--- config.mk ---
export PLATFORM = ihp-sg13g2
export DESIGN_NAME = dsi_packet_assembler_flat
export DESIGN_NICKNAME = d
export VERILOG_FILES = /design/src/rtl/dsi_pkt_pkg.sv /design/src/rtl/dsi_packet_assembler_if.sv /design/src/rtl/crc_calculator.sv /design/src/rtl/ecc_calc.sv /design/src/rtl/dsi_packet_assembler.sv /design/src/flat_wrapper.sv
export SDC_FILE = /design/constraint.sdc
export NUM_CORES = 1
export LEC_CHECK = 0
export ABC_AREA = 1
export BUFFER_PORTS_ARGS = -buffer_cell sg13g2_buf_2
export CAP_MARGIN = 20
export CORE_ASPECT_RATIO = 1.2
export CORE_UTILIZATION = 35
export CTS_BUF_LIST = sg13g2_buf_8
export CTS_CLUSTER_DIAMETER = 60
export DETAILED_ROUTE_END_ITERATION = 7
export GPL_TIMING_DRIVEN = 0
export PLACE_DENSITY = 0.63
export SYNTH_ARGS = -nofsm -noshare
export SYNTH_HDL_FRONTEND = slang
export SYNTH_SLANG_ARGS = --single-unit
--- constraint.sdc ---
create_clock -name clk -period 3.4 [get_ports clk]
set_clock_uncertainty 0.2 [all_clocks]
set_input_delay 0.34 -clock clk [delete_from_list [all_inputs] [get_ports clk]]
set_output_delay 0.34 -clock clk [all_outputs]
set_load 0.05 [all_outputs]
--- src/rtl/dsi_pkt_pkg.sv ---
// -----------------------------------------------------------------------------
// dsi_pkt_pkg
// Shared definitions for the DSI packet assembler: FSM state encoding,
// header/checksum byte counts and the bit positions of the VC and DT fields
// inside the Data Identifier byte.
// -----------------------------------------------------------------------------
package dsi_pkt_pkg;

    typedef enum logic [1:0] {
        ST_IDLE    = 2'd0,
        ST_HEADER  = 2'd1,
        ST_PAYLOAD = 2'd2,
        ST_CRC     = 2'd3
    } dsi_state_e;

    localparam int DSI_HDR_BYTES = 4;
    localparam int DSI_CRC_BYTES = 2;

    // Data Identifier layout: DI = {VC[1:0], DT[5:0]}
    localparam int DI_DT_LSB = 0;
    localparam int DI_DT_MSB = 5;
    localparam int DI_VC_LSB = 6;
    localparam int DI_VC_MSB = 7;

endpackage

--- src/rtl/dsi_packet_assembler_if.sv ---
// -----------------------------------------------------------------------------
// dsi_packet_assembler_if
// Bundles the three handshake channels of the packet assembler:
//   pkt_*  : packet request (valid/ready, long flag, VC, DT, WC/data)
//   pl_*   : long-packet payload words (valid/ready, 32-bit data)
//   out_*  : output beats to lane distribution (valid/ready, data, bytes, last)
//   busy   : assembler is working on a packet
// slave  = assembler view, master = source/sink (testbench) view.
// -----------------------------------------------------------------------------
interface dsi_packet_assembler_if;

    logic        pkt_valid;
    logic        pkt_ready;
    logic        pkt_long;
    logic [1:0]  pkt_vc;
    logic [5:0]  pkt_dt;
    logic [15:0] pkt_wc;

    logic        pl_valid;
    logic        pl_ready;
    logic [31:0] pl_data;

    logic        out_valid;
    logic        out_ready;
    logic [31:0] out_data;
    logic [1:0]  out_bytes;
    logic        out_last;

    logic        busy;

    modport slave (
        input  pkt_valid, pkt_long, pkt_vc, pkt_dt, pkt_wc,
        output pkt_ready,
        input  pl_valid, pl_data,
        output pl_ready,
        output out_valid, out_data, out_bytes, out_last,
        input  out_ready,
        output busy
    );

    modport master (
        output pkt_valid, pkt_long, pkt_vc, pkt_dt, pkt_wc,
        input  pkt_ready,
        output pl_valid, pl_data,
        input  pl_ready,
        input  out_valid, out_data, out_bytes, out_last,
        output out_ready,
        input  busy
    );

endinterface

--- src/rtl/crc_calculator.sv ---
// -----------------------------------------------------------------------------
// crc_calculator
// Registered DSI payload checksum: CRC-16 x^16+x^12+x^5+1, LSB-first
// (reflected polynomial 0x8408), seed 0xFFFF, no final inversion.
// Ports:
//   clk, reset_n      : clock, asynchronous active-low reset (CRC -> 0xFFFF)
//   clear             : synchronous re-seed to 0xFFFF (wins over data_write)
//   data_write        : fold bytes 0..bytes_number of data into the CRC
//   bytes_number[1:0] : valid bytes in data minus 1, byte 0 in [7:0]
//   data[31:0]        : payload word
//   crc[15:0]         : current checksum register
// -----------------------------------------------------------------------------
module crc_calculator (
    input  logic        clk,
    input  logic        reset_n,
    input  logic        clear,
    input  logic        data_write,
    input  logic [1:0]  bytes_number,
    input  logic [31:0] data,
    output logic [15:0] crc
);

    logic [15:0] crc_r;

    function automatic logic [15:0] crc16_byte(input logic [15:0] crc_in, input logic [7:0] byte_in);
        logic [15:0] c;
        c = crc_in ^ {8'h00, byte_in};
        for (int i = 0; i < 8; i++) begin
            if (c[0]) begin
                c = (c >> 1) ^ 16'h8408;
            end else begin
                c = c >> 1;
            end
        end
        return c;
    endfunction

    function automatic logic [15:0] crc16_word(input logic [15:0] crc_in, input logic [31:0] word,
                                               input logic [1:0] last_byte);
        logic [15:0] c;
        c = crc_in;
        for (int b = 0; b < 4; b++) begin
            if (3'(b) <= {1'b0, last_byte}) begin
                c = crc16_byte(c, word[8*b +: 8]);
            end else begin
                c = c;
            end
        end
        return c;
    endfunction

    // Checksum register: seeded on reset/clear, updated per accepted word.
    always_ff @(posedge clk or negedge reset_n) begin
        if (!reset_n) begin
            crc_r <= 16'hFFFF;
        end else if (clear) begin
            crc_r <= 16'hFFFF;
        end else if (data_write) begin
            crc_r <= crc16_word(crc_r, data, bytes_number);
        end else begin
            crc_r <= crc_r;
        end
    end

    assign crc = crc_r;

endmodule

--- src/rtl/ecc_calc.sv ---
// -----------------------------------------------------------------------------
// ecc_calc
// Combinational DSI packet-header ECC (Hamming-modified 24-bit code).
// Ports:
//   data [23:0] : {WC[15:8], WC[7:0], DI}, bit 0 = DI[0]
//   ecc  [7:0]  : {2'b00, P5..P0}
// -----------------------------------------------------------------------------
module ecc_calc (
    input  logic [23:0] data,
    output logic [7:0]  ecc
);

    function automatic logic [7:0] dsi_ecc(input logic [23:0] d);
        logic [7:0] p;
        p    = 8'h00;
        p[0] = d[0]^d[1]^d[2]^d[4]^d[5]^d[7]^d[10]^d[11]^d[13]^d[16]^d[20]^d[21]^d[22]^d[23];
        p[1] = d[0]^d[1]^d[3]^d[4]^d[6]^d[8]^d[10]^d[12]^d[14]^d[17]^d[20]^d[21]^d[22]^d[23];
        p[2] = d[0]^d[2]^d[3]^d[5]^d[6]^d[9]^d[11]^d[12]^d[15]^d[18]^d[20]^d[21]^d[22];
        p[3] = d[1]^d[2]^d[3]^d[7]^d[8]^d[9]^d[13]^d[14]^d[15]^d[19]^d[20]^d[21]^d[23];
        p[4] = d[4]^d[5]^d[6]^d[7]^d[8]^d[9]^d[16]^d[17]^d[18]^d[19]^d[20]^d[22]^d[23];
        p[5] = d[10]^d[11]^d[12]^d[13]^d[14]^d[15]^d[16]^d[17]^d[18]^d[19]^d[21]^d[22]^d[23];
        return p;
    endfunction

    assign ecc = dsi_ecc(data);

endmodule

--- src/rtl/dsi_packet_assembler.sv ---
// -----------------------------------------------------------------------------
// dsi_packet_assembler
// Builds one DSI packet at a time: a 4-byte header with ECC, then (long
// packets only) the payload streamed through unchanged while the CRC is
// accumulated, then a 2-byte checksum beat.
// Ports:
//   clk   : clock
//   reset : asynchronous active-high reset
//   bus   : dsi_packet_assembler_if.slave (pkt request, payload in, beats out,
//           busy)
// Parameter:
//   CRC_EMPTY : checksum emitted for a long packet with WC = 0
// -----------------------------------------------------------------------------
module dsi_packet_assembler
    import dsi_pkt_pkg::*;
#(
    parameter logic [15:0] CRC_EMPTY = 16'hFFFF
) (
    input  logic                   clk,
    input  logic                   reset,
    dsi_packet_assembler_if.slave  bus
);

    dsi_state_e  state_r;
    logic [15:0] rem_r;
    logic [31:0] hdr_r;
    logic        long_r;
    logic        wc_zero_r;
    logic        pkt_ready_r;

    logic [7:0]  di_s;
    logic [7:0]  ecc_s;
    logic        pkt_fire_s;
    logic        pl_fire_s;
    logic [15:0] rem_take_s;
    logic [1:0]  pl_bytes_s;
    logic [15:0] crc_val_s;
    logic [15:0] crc_sel_s;

    logic        out_valid_s;
    logic [31:0] out_data_s;
    logic [1:0]  out_bytes_s;
    logic        out_last_s;
    logic        pl_ready_s;

    // Data Identifier from the requested VC/DT.
    always_comb begin
        di_s                      = 8'h00;
        di_s[DI_DT_MSB:DI_DT_LSB] = bus.pkt_dt;
        di_s[DI_VC_MSB:DI_VC_LSB] = bus.pkt_vc;
    end

    // pkt_ready_r is only ever high in IDLE, so it alone qualifies the request.
    assign pkt_fire_s = bus.pkt_valid & pkt_ready_r;
    assign pl_fire_s  = (state_r == ST_PAYLOAD) & bus.pl_valid & bus.out_ready;

    // Bytes consumed by the current payload word; saturates so rem never wraps.
    always_comb begin
        if (rem_r >= 16'd4) begin
            rem_take_s = 16'd4;
        end else begin
            rem_take_s = rem_r;
        end
        pl_bytes_s = 2'(rem_take_s - 16'd1);
    end

    assign crc_sel_s = wc_zero_r ? CRC_EMPTY : crc_val_s;

    ecc_calc u_ecc (
        .data ({bus.pkt_wc, di_s}),
        .ecc  (ecc_s)
    );

    crc_calculator u_crc (
        .clk          (clk),
        .reset_n      (~reset),
        .clear        (pkt_fire_s),
        .data_write   (pl_fire_s),
        .bytes_number (pl_bytes_s),
        .data         (bus.pl_data),
        .crc          (crc_val_s)
    );

    // Packet sequencer: captures the request and walks HEADER/PAYLOAD/CRC.
    always_ff @(posedge clk or posedge reset) begin
        if (reset) begin
            state_r     <= ST_IDLE;
            rem_r       <= 16'd0;
            hdr_r       <= 32'd0;
            long_r      <= 1'b0;
            wc_zero_r   <= 1'b0;
            pkt_ready_r <= 1'b0;
        end else begin
            case (state_r)
                ST_IDLE: begin
                    if (pkt_fire_s) begin
                        // Header word is frozen here, so it stays stable under stall.
                        hdr_r       <= {ecc_s, bus.pkt_wc, di_s};
                        long_r      <= bus.pkt_long;
                        wc_zero_r   <= (bus.pkt_wc == 16'd0);
                        rem_r       <= bus.pkt_wc;
                        pkt_ready_r <= 1'b0;
                        state_r     <= ST_HEADER;
                    end else begin
                        pkt_ready_r <= 1'b1;
                    end
                end
                ST_HEADER: begin
                    if (bus.out_ready) begin
                        if (!long_r) begin
                            pkt_ready_r <= 1'b1;
                            state_r     <= ST_IDLE;
                        end else if (wc_zero_r) begin
                            state_r <= ST_CRC;
                        end else begin
                            state_r <= ST_PAYLOAD;
                        end
                    end else begin
                        state_r <= ST_HEADER;
                    end
                end
                ST_PAYLOAD: begin
                    if (pl_fire_s) begin
                        rem_r <= rem_r - rem_take_s;
                        if (rem_r == rem_take_s) begin
                            state_r <= ST_CRC;
                        end else begin
                            state_r <= ST_PAYLOAD;
                        end
                    end else begin
                        state_r <= ST_PAYLOAD;
                    end
                end
                ST_CRC: begin
                    if (bus.out_ready) begin
                        pkt_ready_r <= 1'b1;
                        state_r     <= ST_IDLE;
                    end else begin
                        state_r <= ST_CRC;
                    end
                end
                default: begin
                    pkt_ready_r <= 1'b0;
                    state_r     <= ST_IDLE;
                end
            endcase
        end
    end

    // Output beat mux: every field comes from a register except the payload
    // pass-through, which mirrors the (held-until-accepted) upstream source.
    always_comb begin
        out_valid_s = 1'b0;
        out_data_s  = 32'd0;
        out_bytes_s = 2'd0;
        out_last_s  = 1'b0;
        pl_ready_s  = 1'b0;
        case (state_r)
            ST_IDLE: begin
                out_valid_s = 1'b0;
            end
            ST_HEADER: begin
                out_valid_s = 1'b1;
                out_data_s  = hdr_r;
                out_bytes_s = 2'(DSI_HDR_BYTES - 1);
                out_last_s  = ~long_r;
            end
            ST_PAYLOAD: begin
                out_valid_s = bus.pl_valid;
                out_data_s  = bus.pl_data;
                out_bytes_s = pl_bytes_s;
                pl_ready_s  = bus.out_ready;
            end
            ST_CRC: begin
                out_valid_s = 1'b1;
                out_data_s  = {16'h0000, crc_sel_s};
                out_bytes_s = 2'(DSI_CRC_BYTES - 1);
                out_last_s  = 1'b1;
            end
            default: begin
                out_valid_s = 1'b0;
            end
        endcase
    end

    assign bus.pkt_ready = pkt_ready_r;
    assign bus.pl_ready  = pl_ready_s;
    assign bus.out_valid = out_valid_s;
    assign bus.out_data  = out_data_s;
    assign bus.out_bytes = out_bytes_s;
    assign bus.out_last  = out_last_s;
    assign bus.busy      = (state_r != ST_IDLE);

endmodule

--- src/flat_wrapper.sv ---
// flat-port wrapper written by rule: the top's interface ports become plain ports
module dsi_packet_assembler_flat import dsi_pkt_pkg::*;
#(
    parameter logic [15:0] CRC_EMPTY = 16'hFFFF
)
  (clk, reset, bus_pkt_valid, bus_pkt_long, bus_pkt_vc, bus_pkt_dt, bus_pkt_wc, bus_pkt_ready, bus_pl_valid, bus_pl_data, bus_pl_ready, bus_out_valid, bus_out_data, bus_out_bytes, bus_out_last, bus_out_ready, bus_busy);
  dsi_packet_assembler_if bus_i ();
  input  logic clk;
  input  logic reset;
  input wire logic [$bits(bus_i.pkt_valid)-1:0] bus_pkt_valid;
  input wire logic [$bits(bus_i.pkt_long)-1:0] bus_pkt_long;
  input wire logic [$bits(bus_i.pkt_vc)-1:0] bus_pkt_vc;
  input wire logic [$bits(bus_i.pkt_dt)-1:0] bus_pkt_dt;
  input wire logic [$bits(bus_i.pkt_wc)-1:0] bus_pkt_wc;
  output wire logic [$bits(bus_i.pkt_ready)-1:0] bus_pkt_ready;
  input wire logic [$bits(bus_i.pl_valid)-1:0] bus_pl_valid;
  input wire logic [$bits(bus_i.pl_data)-1:0] bus_pl_data;
  output wire logic [$bits(bus_i.pl_ready)-1:0] bus_pl_ready;
  output wire logic [$bits(bus_i.out_valid)-1:0] bus_out_valid;
  output wire logic [$bits(bus_i.out_data)-1:0] bus_out_data;
  output wire logic [$bits(bus_i.out_bytes)-1:0] bus_out_bytes;
  output wire logic [$bits(bus_i.out_last)-1:0] bus_out_last;
  input wire logic [$bits(bus_i.out_ready)-1:0] bus_out_ready;
  output wire logic [$bits(bus_i.busy)-1:0] bus_busy;
  assign bus_i.pkt_valid = bus_pkt_valid;
  assign bus_i.pkt_long = bus_pkt_long;
  assign bus_i.pkt_vc = bus_pkt_vc;
  assign bus_i.pkt_dt = bus_pkt_dt;
  assign bus_i.pkt_wc = bus_pkt_wc;
  assign bus_pkt_ready = bus_i.pkt_ready;
  assign bus_i.pl_valid = bus_pl_valid;
  assign bus_i.pl_data = bus_pl_data;
  assign bus_pl_ready = bus_i.pl_ready;
  assign bus_out_valid = bus_i.out_valid;
  assign bus_out_data = bus_i.out_data;
  assign bus_out_bytes = bus_i.out_bytes;
  assign bus_out_last = bus_i.out_last;
  assign bus_i.out_ready = bus_out_ready;
  assign bus_busy = bus_i.busy;
  dsi_packet_assembler #(.CRC_EMPTY(CRC_EMPTY)) u_core (.clk(clk), .reset(reset), .bus(bus_i));
endmodule
# ---- Word-level counts from Yosys, hierarchy flattened
# Cells that the tools add are included.
# Widths: inputs -> output; s select.
dict set report word_totals {
  ff_bits 67
  latchBits 0
  mem_bits_rw 0
  rom_bits 0
  inputBits 62
  word_cells 288
  n_memories 0
}
dict set report op_classes {
  add_sub_neg 2
  n_mul 0
  n_div 0
  n_lt_le_gt_ge 4
  n_eq_ne 9
  shifts 0
  muxes 143
  n_bitwise 113
  reduce_logical 10
}
# cell n
set ops {}
lappend ops {{$mux 16} 124}
lappend ops {{$not 2->3} 32}
lappend ops {{$pmux 32 s3} 1}
lappend ops {{$xor 1x1->1} 73}
lappend ops {{$xor 16x8->16} 4}
lappend ops {{$pmux 16 s2} 1}
lappend ops {{$eq 16x16->1} 1}
lappend ops {{$ge 16x3->1 const B} 1}
lappend ops {{$logic_not 16->1} 1}
lappend ops {{$sub 16x16->16} 1}
lappend ops {{$mux 1} 8}
lappend ops {{$mux 2} 4}
lappend ops {{$pmux 2 s4} 1}
lappend ops {{$ne 2x2->1 const B} 3}
lappend ops {{$pmux 1 s3} 2}
lappend ops {{$pmux 2 s3} 1}
lappend ops {{$reduce_bool 2->1} 3}
lappend ops {{$eq 2x2->1 const B} 2}
lappend ops {{$le 2x2->1 const A} 2}
lappend ops {{$ne 2x1->1 const B} 2}
lappend ops {{$reduce_and 4->1} 1}
lappend ops {{$and 1x1->1} 3}
lappend ops {{$reduce_and 3->1} 1}
lappend ops {{$reduce_bool 3->1} 1}
lappend ops {{8 further kinds} 8}

# ---- Logic depth before layout (Yosys ltp)
# Gate-level depths: netlist of the first run.
dict set report depth {
  word_depth 156
  ltp_mapped 27
  ltp_nobuf 26
}

# ---- Hierarchy
# From an unflattened synthesis of the first run, not the netlist that was laid out.
dict set report hier_totals {
  hier_cells 954
  area_unflattened_um2 11416.2
}
# module instances cells_each area_per_inst_um2
set modules_own_cells {}
lappend modules_own_cells {dsi_packet_assembler 1 401 5530.3}
lappend modules_own_cells {crc_calculator 1 473 4886.2}
lappend modules_own_cells {ecc_calc 1 80 999.7}

# ---- Least setup slack after synthesis of the first run
# OpenSTA, ideal clock, no wires.
dict set report synth_path {
  kind {input-to-reg}
  start {input bus_pl_data[2]}
  end {register u_core.u_crc.crc_r[8] (netlist: u_core.u_crc.crc[8])}
  t_arrival_ps 2194
  required_time_ps 3082
  slack_ps 888
  path_stages 18
  n_path_buf 0
  cell_sequence {xor2_1 nand2_2 nand2_2 xnor2_1 xor2_1 xnor2_1 nand2_2 o21ai_1 xnor2_1 nand2_2 o21ai_1 xnor2_1 nand3b_1 nand2_2 nand2_1 nand3_1 nand2b_2 nand2_2}
}
dict set report synth_via {
  elab_chain_cells 127
  word_cells_on_any_way 134
}
# item line_no
set synth_lines {}
lappend synth_lines {{start, declared} flat_wrapper.sv:17} ;# input wire logic [$bits(bus_i.pl_data)-1:0] bus_pl_data;
lappend synth_lines {{$xor 16x8->16 *} crc_calculator.sv:27} ;# c = crc_in ^ {8'h00, byte_in};
lappend synth_lines {{$mux 16 *} crc_calculator.sv:29} ;# if (c[0]) begin
lappend synth_lines {{$mux 16 *} crc_calculator.sv:58} ;# end else if (data_write) begin
lappend synth_lines {{$mux 16 *} crc_calculator.sv:56} ;# end else if (clear) begin
lappend synth_lines {{$mux 16 *} crc_calculator.sv:29}
lappend synth_lines {{$mux 16 *} crc_calculator.sv:58}
lappend synth_lines {{$mux 16 *} crc_calculator.sv:56}
lappend synth_lines {{$mux 16 *} crc_calculator.sv:29}
lappend synth_lines {{(+111 left out)} --}
lappend synth_lines {{$mux 16} crc_calculator.sv:29}
lappend synth_lines {{$mux 16} crc_calculator.sv:43} ;# if (3'(b) <= {1'b0, last_byte}) begin
lappend synth_lines {{$mux 16} crc_calculator.sv:58}
lappend synth_lines {{$mux 16} crc_calculator.sv:56}
lappend synth_lines {{$mux 16} crc_calculator.sv:29}
lappend synth_lines {{$mux 16 *} crc_calculator.sv:43}
lappend synth_lines {{$mux 16 *} crc_calculator.sv:58}
lappend synth_lines {{$mux 16 *} crc_calculator.sv:56}
lappend synth_lines {{end signal, assigned} crc_calculator.sv:59} ;# crc_r <= crc16_word(crc_r, data, bytes_number);
lappend synth_lines {{end signal, assigned} crc_calculator.sv:61} ;# crc_r <= crc_r;
lappend synth_lines {{end, declared} crc_calculator.sv:23} ;# logic [15:0] crc_r;
# Mark *: on every way between the ends. The rest lies on a longest branch, timed or not. The select of a mux whose other input is x is not followed.
# A chain may end at the register's enable or synchronous reset.

# ---- Final worst setup path of the first run
dict set report layout_path {
  start {register u_core.rem_r[4]}
  end {register u_core.u_crc.crc_r[4] (netlist: u_core.u_crc.crc[4])}
}
dict set report layout_via {
  elab_chain_cells 75
  word_cells_on_any_way 79
}
# item line_no
set layout_lines {}
lappend layout_lines {{start, declared} dsi_packet_assembler.sv:25} ;# logic [15:0] rem_r;
lappend layout_lines {{start signal, assigned} dsi_packet_assembler.sv:101} ;# rem_r <= bus.pkt_wc;
lappend layout_lines {{start signal, assigned} dsi_packet_assembler.sv:124} ;# rem_r <= rem_r - rem_take_s;
lappend layout_lines {{$ge 16x3->1 *} dsi_packet_assembler.sv:59} ;# if (rem_r >= 16'd4) begin
lappend layout_lines {{$mux 16 *} dsi_packet_assembler.sv:59}
lappend layout_lines {{$sub 2x1->2 *} dsi_packet_assembler.sv:64} ;# pl_bytes_s = 2'(rem_take_s - 16'd1);
lappend layout_lines {{$le 1x2->1} crc_calculator.sv:43}
lappend layout_lines {{$mux 16} crc_calculator.sv:43}
lappend layout_lines {{$mux 16} crc_calculator.sv:58}
lappend layout_lines {{$mux 16} crc_calculator.sv:56}
lappend layout_lines {{$xor 16x8->16} crc_calculator.sv:27}
lappend layout_lines {{(+59 left out)} --}
lappend layout_lines {{$mux 16} crc_calculator.sv:29}
lappend layout_lines {{$mux 16} crc_calculator.sv:43}
lappend layout_lines {{$mux 16} crc_calculator.sv:58}
lappend layout_lines {{$mux 16} crc_calculator.sv:56}
lappend layout_lines {{$mux 16} crc_calculator.sv:29}
lappend layout_lines {{$mux 16 *} crc_calculator.sv:43}
lappend layout_lines {{$mux 16 *} crc_calculator.sv:58}
lappend layout_lines {{$mux 16 *} crc_calculator.sv:56}
# Marked as above.

==> flow_summary.yaml, run 1 <==
outcome:
  status: "finished with violations"
  violations: "max-fanout violations"
critical_path:
  slowest_delay_ns: 0.21
  worstPathMaxFanout: 8
  startpoint_type: "register"
  critPathSlowestCell: "a21oi_1"
  critical_path_buf_inv_count: 7
  arrival_ns: 3.12
  crit_chain: "inv_2 > nand4_1 > nor2_2 > nand2_2 > nor3_2 > buf_4 > buf_2 > inv_4 > buf_1 > buf_2 > buf_1 > a21oi_1 > xor2_1 > xnor2_1 > nand3_1 > nand3_1 > nand2_2 > xor2_1 > nand2_1 > nand3_1 > o21ai_1"
  crit_path_end_kind: "register"
  worst_path_dominant_cell_family: "simple AND/OR/NAND/NOR gates"
  critical_path_required_ns: 3.30
  r2r-start: "u_core.rem_r[4]$_DFFE_PP0P_"
  startpoint: "u_core.rem_r[4]$_DFFE_PP0P_"
  critPathKind: "reg -> reg"
  crit_path_frequent_cell: "nand3_1"
synthesis:
  syn-cell-area_um2: 10950
  yosys_warnings: 1
  yosysMostFrequentCell: "nand2_1"
  synth_cell_type_count: 32
  avgSynthCellArea_um2: 12.08
  yosysSeqAreaShare: 0.2998
  synthFlopType: "dfrbpq_1"
  synth_nets: 968
  syn_inst: 906
  synthTopCellsByCount: "nand2_1, inv_1, xnor2_1"
  synth_top_cell_by_area: "dfrbpq_1"
  yosys_register_bits: 67
  synthTopCellsByArea: "dfrbpq_1, nand2_1, xnor2_1, o21ai_1, nand3_1"
  synth_top_area_share: 0.2998
clock_network:
  htreeDepth: 4
  ctsLongestPathBuffers: 2
  cts_sinks: 67
  cts_hold_buf: 0
  numCtsBuffers: 17
  clk_pin_slew_ns: 0.03
  clkLatencyLatePin_ns: 0.23
  cts_tree: "done"
  cts_root_buffer: "buf_8"
global_route:
  antenna_found_initial: 0
  grt.overflow.total: 0
  grt_pass1_wl_um: 44630
  grt_pass1_vias: 6337
  grt_max_degree: 17
  grt_use_total: 0.09009
timing:
  tightest_slew_ns: 0.2781
  timing.fmax_mhz: 310.5
  holdWs_ns: 0.09478
  relSlewSlack: 0.8891
  drv_fanout: 1
  setup_viol: 0
  min_period_ns: 3.221
  hold_viol: 0
  final_max_slew_viol_count: 0
  min_period_over_period: 0.9472
final_layout:
  area_growth_pct: 15.16
  antennaDiodeCount: 0
  drive_gt1_frac: 0.1535
  fillers: 2008
  layout.nets: 1126
  fin_cells: 1075
  utilization: 0.4149
  final_cell_area_um2: 12610
flow_run:
  drv_cap: 0
detailed_routing:
  drtPass1Iterations: 5
  route.detailed.drc: 0
  wl_per_cell_um: 28.13
  num_vias: 6484
  metal2Wirelength_um: 16400
  route.metal4.wl_um: 1843
  postRouteAntennaNets: 0
  metal3WireLength_um: 11960
  drt_wl_total_um: 30240
  drt-initial-drc-count: 453
  vias_per_cell: 6.032
place:
  placed_cell_area_um2: 12090
  placed_cells: 1041
  dp_hpwl_um: 25890
  place.gp.congestion: 0.4974
  port_buffers: 91
die:
  row_count: 50
  die-area_um2: 44940
  die_w_um: 196.5
  initial_utilization: 0.3602
  io_pins: 101
  die-height_um: 228.7
  core-area_um2: 30390
  taps: 0
worst_hold_path:
  hold_path_class: "reg -> reg"
  min_from: "u_core.u_crc.crc[10]$_DFFE_PP1P_"
## kinds of logic (layout without fill, tap and decap cells)
group / after synthesis / after routing / synth area share
AOI/OAI and AO/OA: 170 / 170 / 0.1442
muxes: 7 / 7 / 0.01160
xor gates and xnor gates: 119 / 119 / 0.1578
DFF: 67 / 67 / 0.2998
and+or+nand+nor: 393 / 393 / 0.2978
buffers and inverters: 150 / 319 / 0.08883
## flip-flops by register name, indices dropped and copies added (netlist names)
| register | flops |
|---|---|
| u_core.long_r | 1 |
| u_core.wc_zero_r | 1 |
| u_core.bus.pkt_ready | 1 |
| u_core.state_r | 2 |
| u_core.u_crc.crc | 16 |
| u_core.rem_r | 16 |
| u_core.hdr_r | 30 |
## metal layers
metal   vias to the layer above  track usage  share of wire
Metal1                     3279            -              -
Metal2                     2973       0.2417           0.54
Metal3                      225       0.1291           0.40
Metal4                        7     0.003498          0.061
Metal5                        -            0         0.0011
## final cells by class
cell class	instances	area (um^2)	share of cell area
plain buffers	41	366.5	0.02907
repair buffers	139	1176	0.09325
clock buffers	17	401.0	0.03180
flip-flops and latches	67	3282	0.2603
multi-input cells	689	6706	0.5319
inverters	109	606.0	0.04806
clock inverters	13	70.76	0.005612
## path summary, 6_finish.rpt
check	endpoint	cells past startpoint	slack (ns)
setup / recovery	u_core.u_crc.crc[4]$_DFFE_PP1P_	21	0.18
hold / removal	u_core.u_crc.crc[10]$_DFFE_PP1P_	2	0.09
setup reg to reg	u_core.u_crc.crc[4]$_DFFE_PP1P_	21	0.18
hold reg to reg	u_core.u_crc.crc[10]$_DFFE_PP1P_	2	0.09
max in group asynchronous	u_core.hdr_r[19]$_DFFE_PP0P_	6	1.98
min in group asynchronous	u_core.rem_r[3]$_DFFE_PP0P_	4	0.41
## per-stage QoR
stage          TNS [ns]  setup slack, ns
6_report              0           0.1794
5_1_grt        -0.04775         -0.02453
4_1_cts               0          0.09770
3_5_place_dp          0          0.09198
3_3_place_gp          0           0.2401
2_1_floorplan         0           0.8879
## repair_timing
action,4_1_cts,5_1_grt
setup buffers,0,4
endpoints found under the setup margin,0,15
gates resized for setup,0,4
## layout by cell type (no fill, tap or decap), drive strengths merged
| cell | n |
|---|---|
| nor3 | 4 |
| dfrbpq | 67 |
| a221oi | 1 |
| nand2b | 13 |
| xor2 | 25 |
| nor2b | 2 |
| xnor2 | 94 |
| inv | 122 |
| dlygate4sd2 | 1 |
| buf | 196 |
| nand2 | 226 |
| o21ai | 92 |
| nand3b | 8 |
| nor4 | 4 |
| a22oi | 2 |
| nor2 | 56 |
| mux2 | 7 |
| nand4 | 6 |
| and2 | 1 |
| a21o | 6 |
| a21oi | 69 |
| nand3 | 73 |
## worst min-delay path, delay by kind of cell (launching register included)
kind | cells | cell delay (ns)
flops | 1 | 0.18
simple gates | 2 | 0.08
Power of run 1 is not shown: default switching activity piles up to over one toggle a cycle in this logic, so the estimate is an artifact.
==> run 2: changes to the inputs <==
--- a/config.mk
+++ b/config.mk
@@ -15,6 +15,7 @@
 export DETAILED_ROUTE_END_ITERATION = 7
 export GPL_TIMING_DRIVEN = 0
 export PLACE_DENSITY = 0.63
+export REMOVE_ABC_BUFFERS = 1
 export SYNTH_ARGS = -nofsm -noshare
 export SYNTH_HDL_FRONTEND = slang
 export SYNTH_SLANG_ARGS = --single-unit
==> run 2 against run 1 <==
Net effect: the flow still finishes with violations (max-fanout violations); via count shrank 0.51%; worst hold slack lost 0.0025 ns; wire length shrank 2.7%; count of clock-buffer cells in the layout is the same; sequential share of layout area grew 0.28 points; sequential cell count is the same; global-route usage shrank 0.27 points; non-clock buffer count shrank 15; die area is the same; final cell count shrank 1.4%; largest cell class unchanged.
==> flow_summary.yaml, run 2 (synthesized netlist as in run 1, its figures left out) <==
outcome:
  status: "finished with violations"
  violations: "max-fanout violations"
die:
  io_pins: 101
  die-area_um2: 44940
  row_count: 50
  core-area_um2: 30390
  taps: 0
  die_w_um: 196.5
  die-height_um: 228.7
  initial_utilization: 0.3602
critical_path:
  worstPathMaxFanout: 8
  critical_path_required_ns: 3.31
  startpoint_type: "register"
  crit_path_end_kind: "register"
  critPathKind: "reg -> reg"
  arrival_ns: 3.05
detailed_routing:
  wl_per_cell_um: 27.77
  route.detailed.drc: 0
  drtPass1Iterations: 5
  postRouteAntennaNets: 0
  drt-initial-drc-count: 413
  vias_per_cell: 6.086
  num_vias: 6451
  drt_wl_total_um: 29430
global_route:
  grt_pass1_vias: 6136
  grt_util_metal4: 0.004497
  top_usage_layer: "Metal2"
  gr-usage-metal3: 0.1249
  grt_use_total: 0.08736
  grt_max_degree: 17
  antenna_found_initial: 0
  use_metal2: 0.2336
  grt.overflow.total: 0
  grt_pass1_wl_um: 43320
timing:
  min_period_over_period: 0.9220
  fin_ws_ns: 0.2652
  setup_viol: 0
  rsz0062_at_grt: "false"
  hold_viol: 0
  drv_fanout: 1
  final_max_slew_viol_count: 0
  relSlewSlack: 0.8637
  tightest_slew_ns: 0.3418
  min_period_ns: 3.135
  timing.fmax_mhz: 319.0
place:
  pre_cts_ws_ns: -0.2291
  port_buffers: 100
  dp_hpwl_um: 24660
  place.gp.congestion: 0.4989
final_layout:
  layout.nets: 1111
  drive_gt1_frac: 0.1642
  antennaDiodeCount: 0
  largest_reg_flops: 30
  top_register: "u_core.hdr_r"
  final_cell_mix: "nand2_1, inv_1, buf_2"
  area_growth_pct: 13.92
  layout_commonest_cell: "nand2_1"
clock_network:
  clkLatencyLatePin_ns: 0.23
  cts_root_buffer: "buf_8"
  numCtsBuffers: 17
  ctsLongestPathBuffers: 2
  clk_pin_slew_ns: 0.03
  cts_hold_buf: 0
  cts_sinks: 67
  htreeDepth: 4
  cts_tree: "done"
flow_run:
  drv_cap: 0
worst_hold_path:
  hold_path_class: "reg -> reg"
==> run 2: cell count changes in the layout (fill, tap and decap cells not counted), sizes merged <==
cell	previous run	this run
buf	196	182
dlygate4sd2	1	0
==> run 2: stage by stage <==
stage	utilization	instance area, um^2	TNS (ns)	hold slack [ns]	instances
global placement	0.3780	11490	-32.51	0.08315	965
CTS	0.4088	12430	0	0.08193	1058
floorplan	-	10580	0	0.06857	865
global route	0.4104	12470	0	0.07199	1060
detailed placement	0.3924	11920	-0.6237	0.08390	1025
finish	0.4104	12470	0	0.09228	1060
==> run 2: final timing paths <==
check | startpoint | to | slack (ns) | cells past startpoint
worst max-delay path | u_core.rem_r[6]$_DFFE_PP0P_ | u_core.u_crc.crc[7]$_DFFE_PP1P_ | 0.27 | 24
worst min-delay path | u_core.u_crc.crc[10]$_DFFE_PP1P_ | u_core.u_crc.crc[10]$_DFFE_PP1P_ | 0.09 | 2
worst max register to register | u_core.rem_r[6]$_DFFE_PP0P_ | u_core.u_crc.crc[7]$_DFFE_PP1P_ | 0.27 | 24
worst min register to register | u_core.u_crc.crc[10]$_DFFE_PP1P_ | u_core.u_crc.crc[10]$_DFFE_PP1P_ | 0.09 | 2
max in group asynchronous | reset | u_core.hdr_r[27]$_DFFE_PP0P_ | 1.81 | 6
min in group asynchronous | reset | u_core.u_crc.crc[6]$_DFFE_PP1P_ | 0.44 | 3
==> run 2: layout make-up <==
cell class,count,area (um^2)
repair buffers,165,1406
multi-input cells,689,6706
flip-flops and latches,67,3282
clock inverters,13,70.76
fillers,2016,17920
clock buffers,17,401.0
inverters,109,606.0
==> run 2: layer usage <==
layer	part of all wire	routed length (um)	up-vias
Metal1	-	-	3247
Metal2	0.52	15440	2928
Metal3	0.40	11680	272
Metal4	0.077	2268	4
Metal5	0.0013	38	-
==> run 2: critical path, cell delays in order, from the launching register on <==
cell	delay (ns)
dfrbpq_1	0.18
inv_1	0.06
nand4_1	0.20
nor2_2	0.14
nand2_2	0.10
a21oi_2	0.11
buf_4	0.15
inv_1	0.04
buf_1	0.15
buf_2	0.17
a21oi_2	0.10
buf_2	0.17
inv_4	0.04
buf_1	0.10
buf_1	0.17
o21ai_1	0.12
nand2_1	0.07
o21ai_1	0.08
xnor2_1	0.13
xnor2_1	0.12
buf_2	0.12
nand2b_1	0.08
nand3_1	0.07
nand2b_1	0.09
o21ai_1	0.05
==> run 2: timing repair <==
item | CTS | global route
setup buffers | 3 | 3
pin swaps | 2 | 2
endpoints found under the setup margin | 5 | 16
gates resized for setup | 1 | 11
Power of run 2 is left out for the same reason.
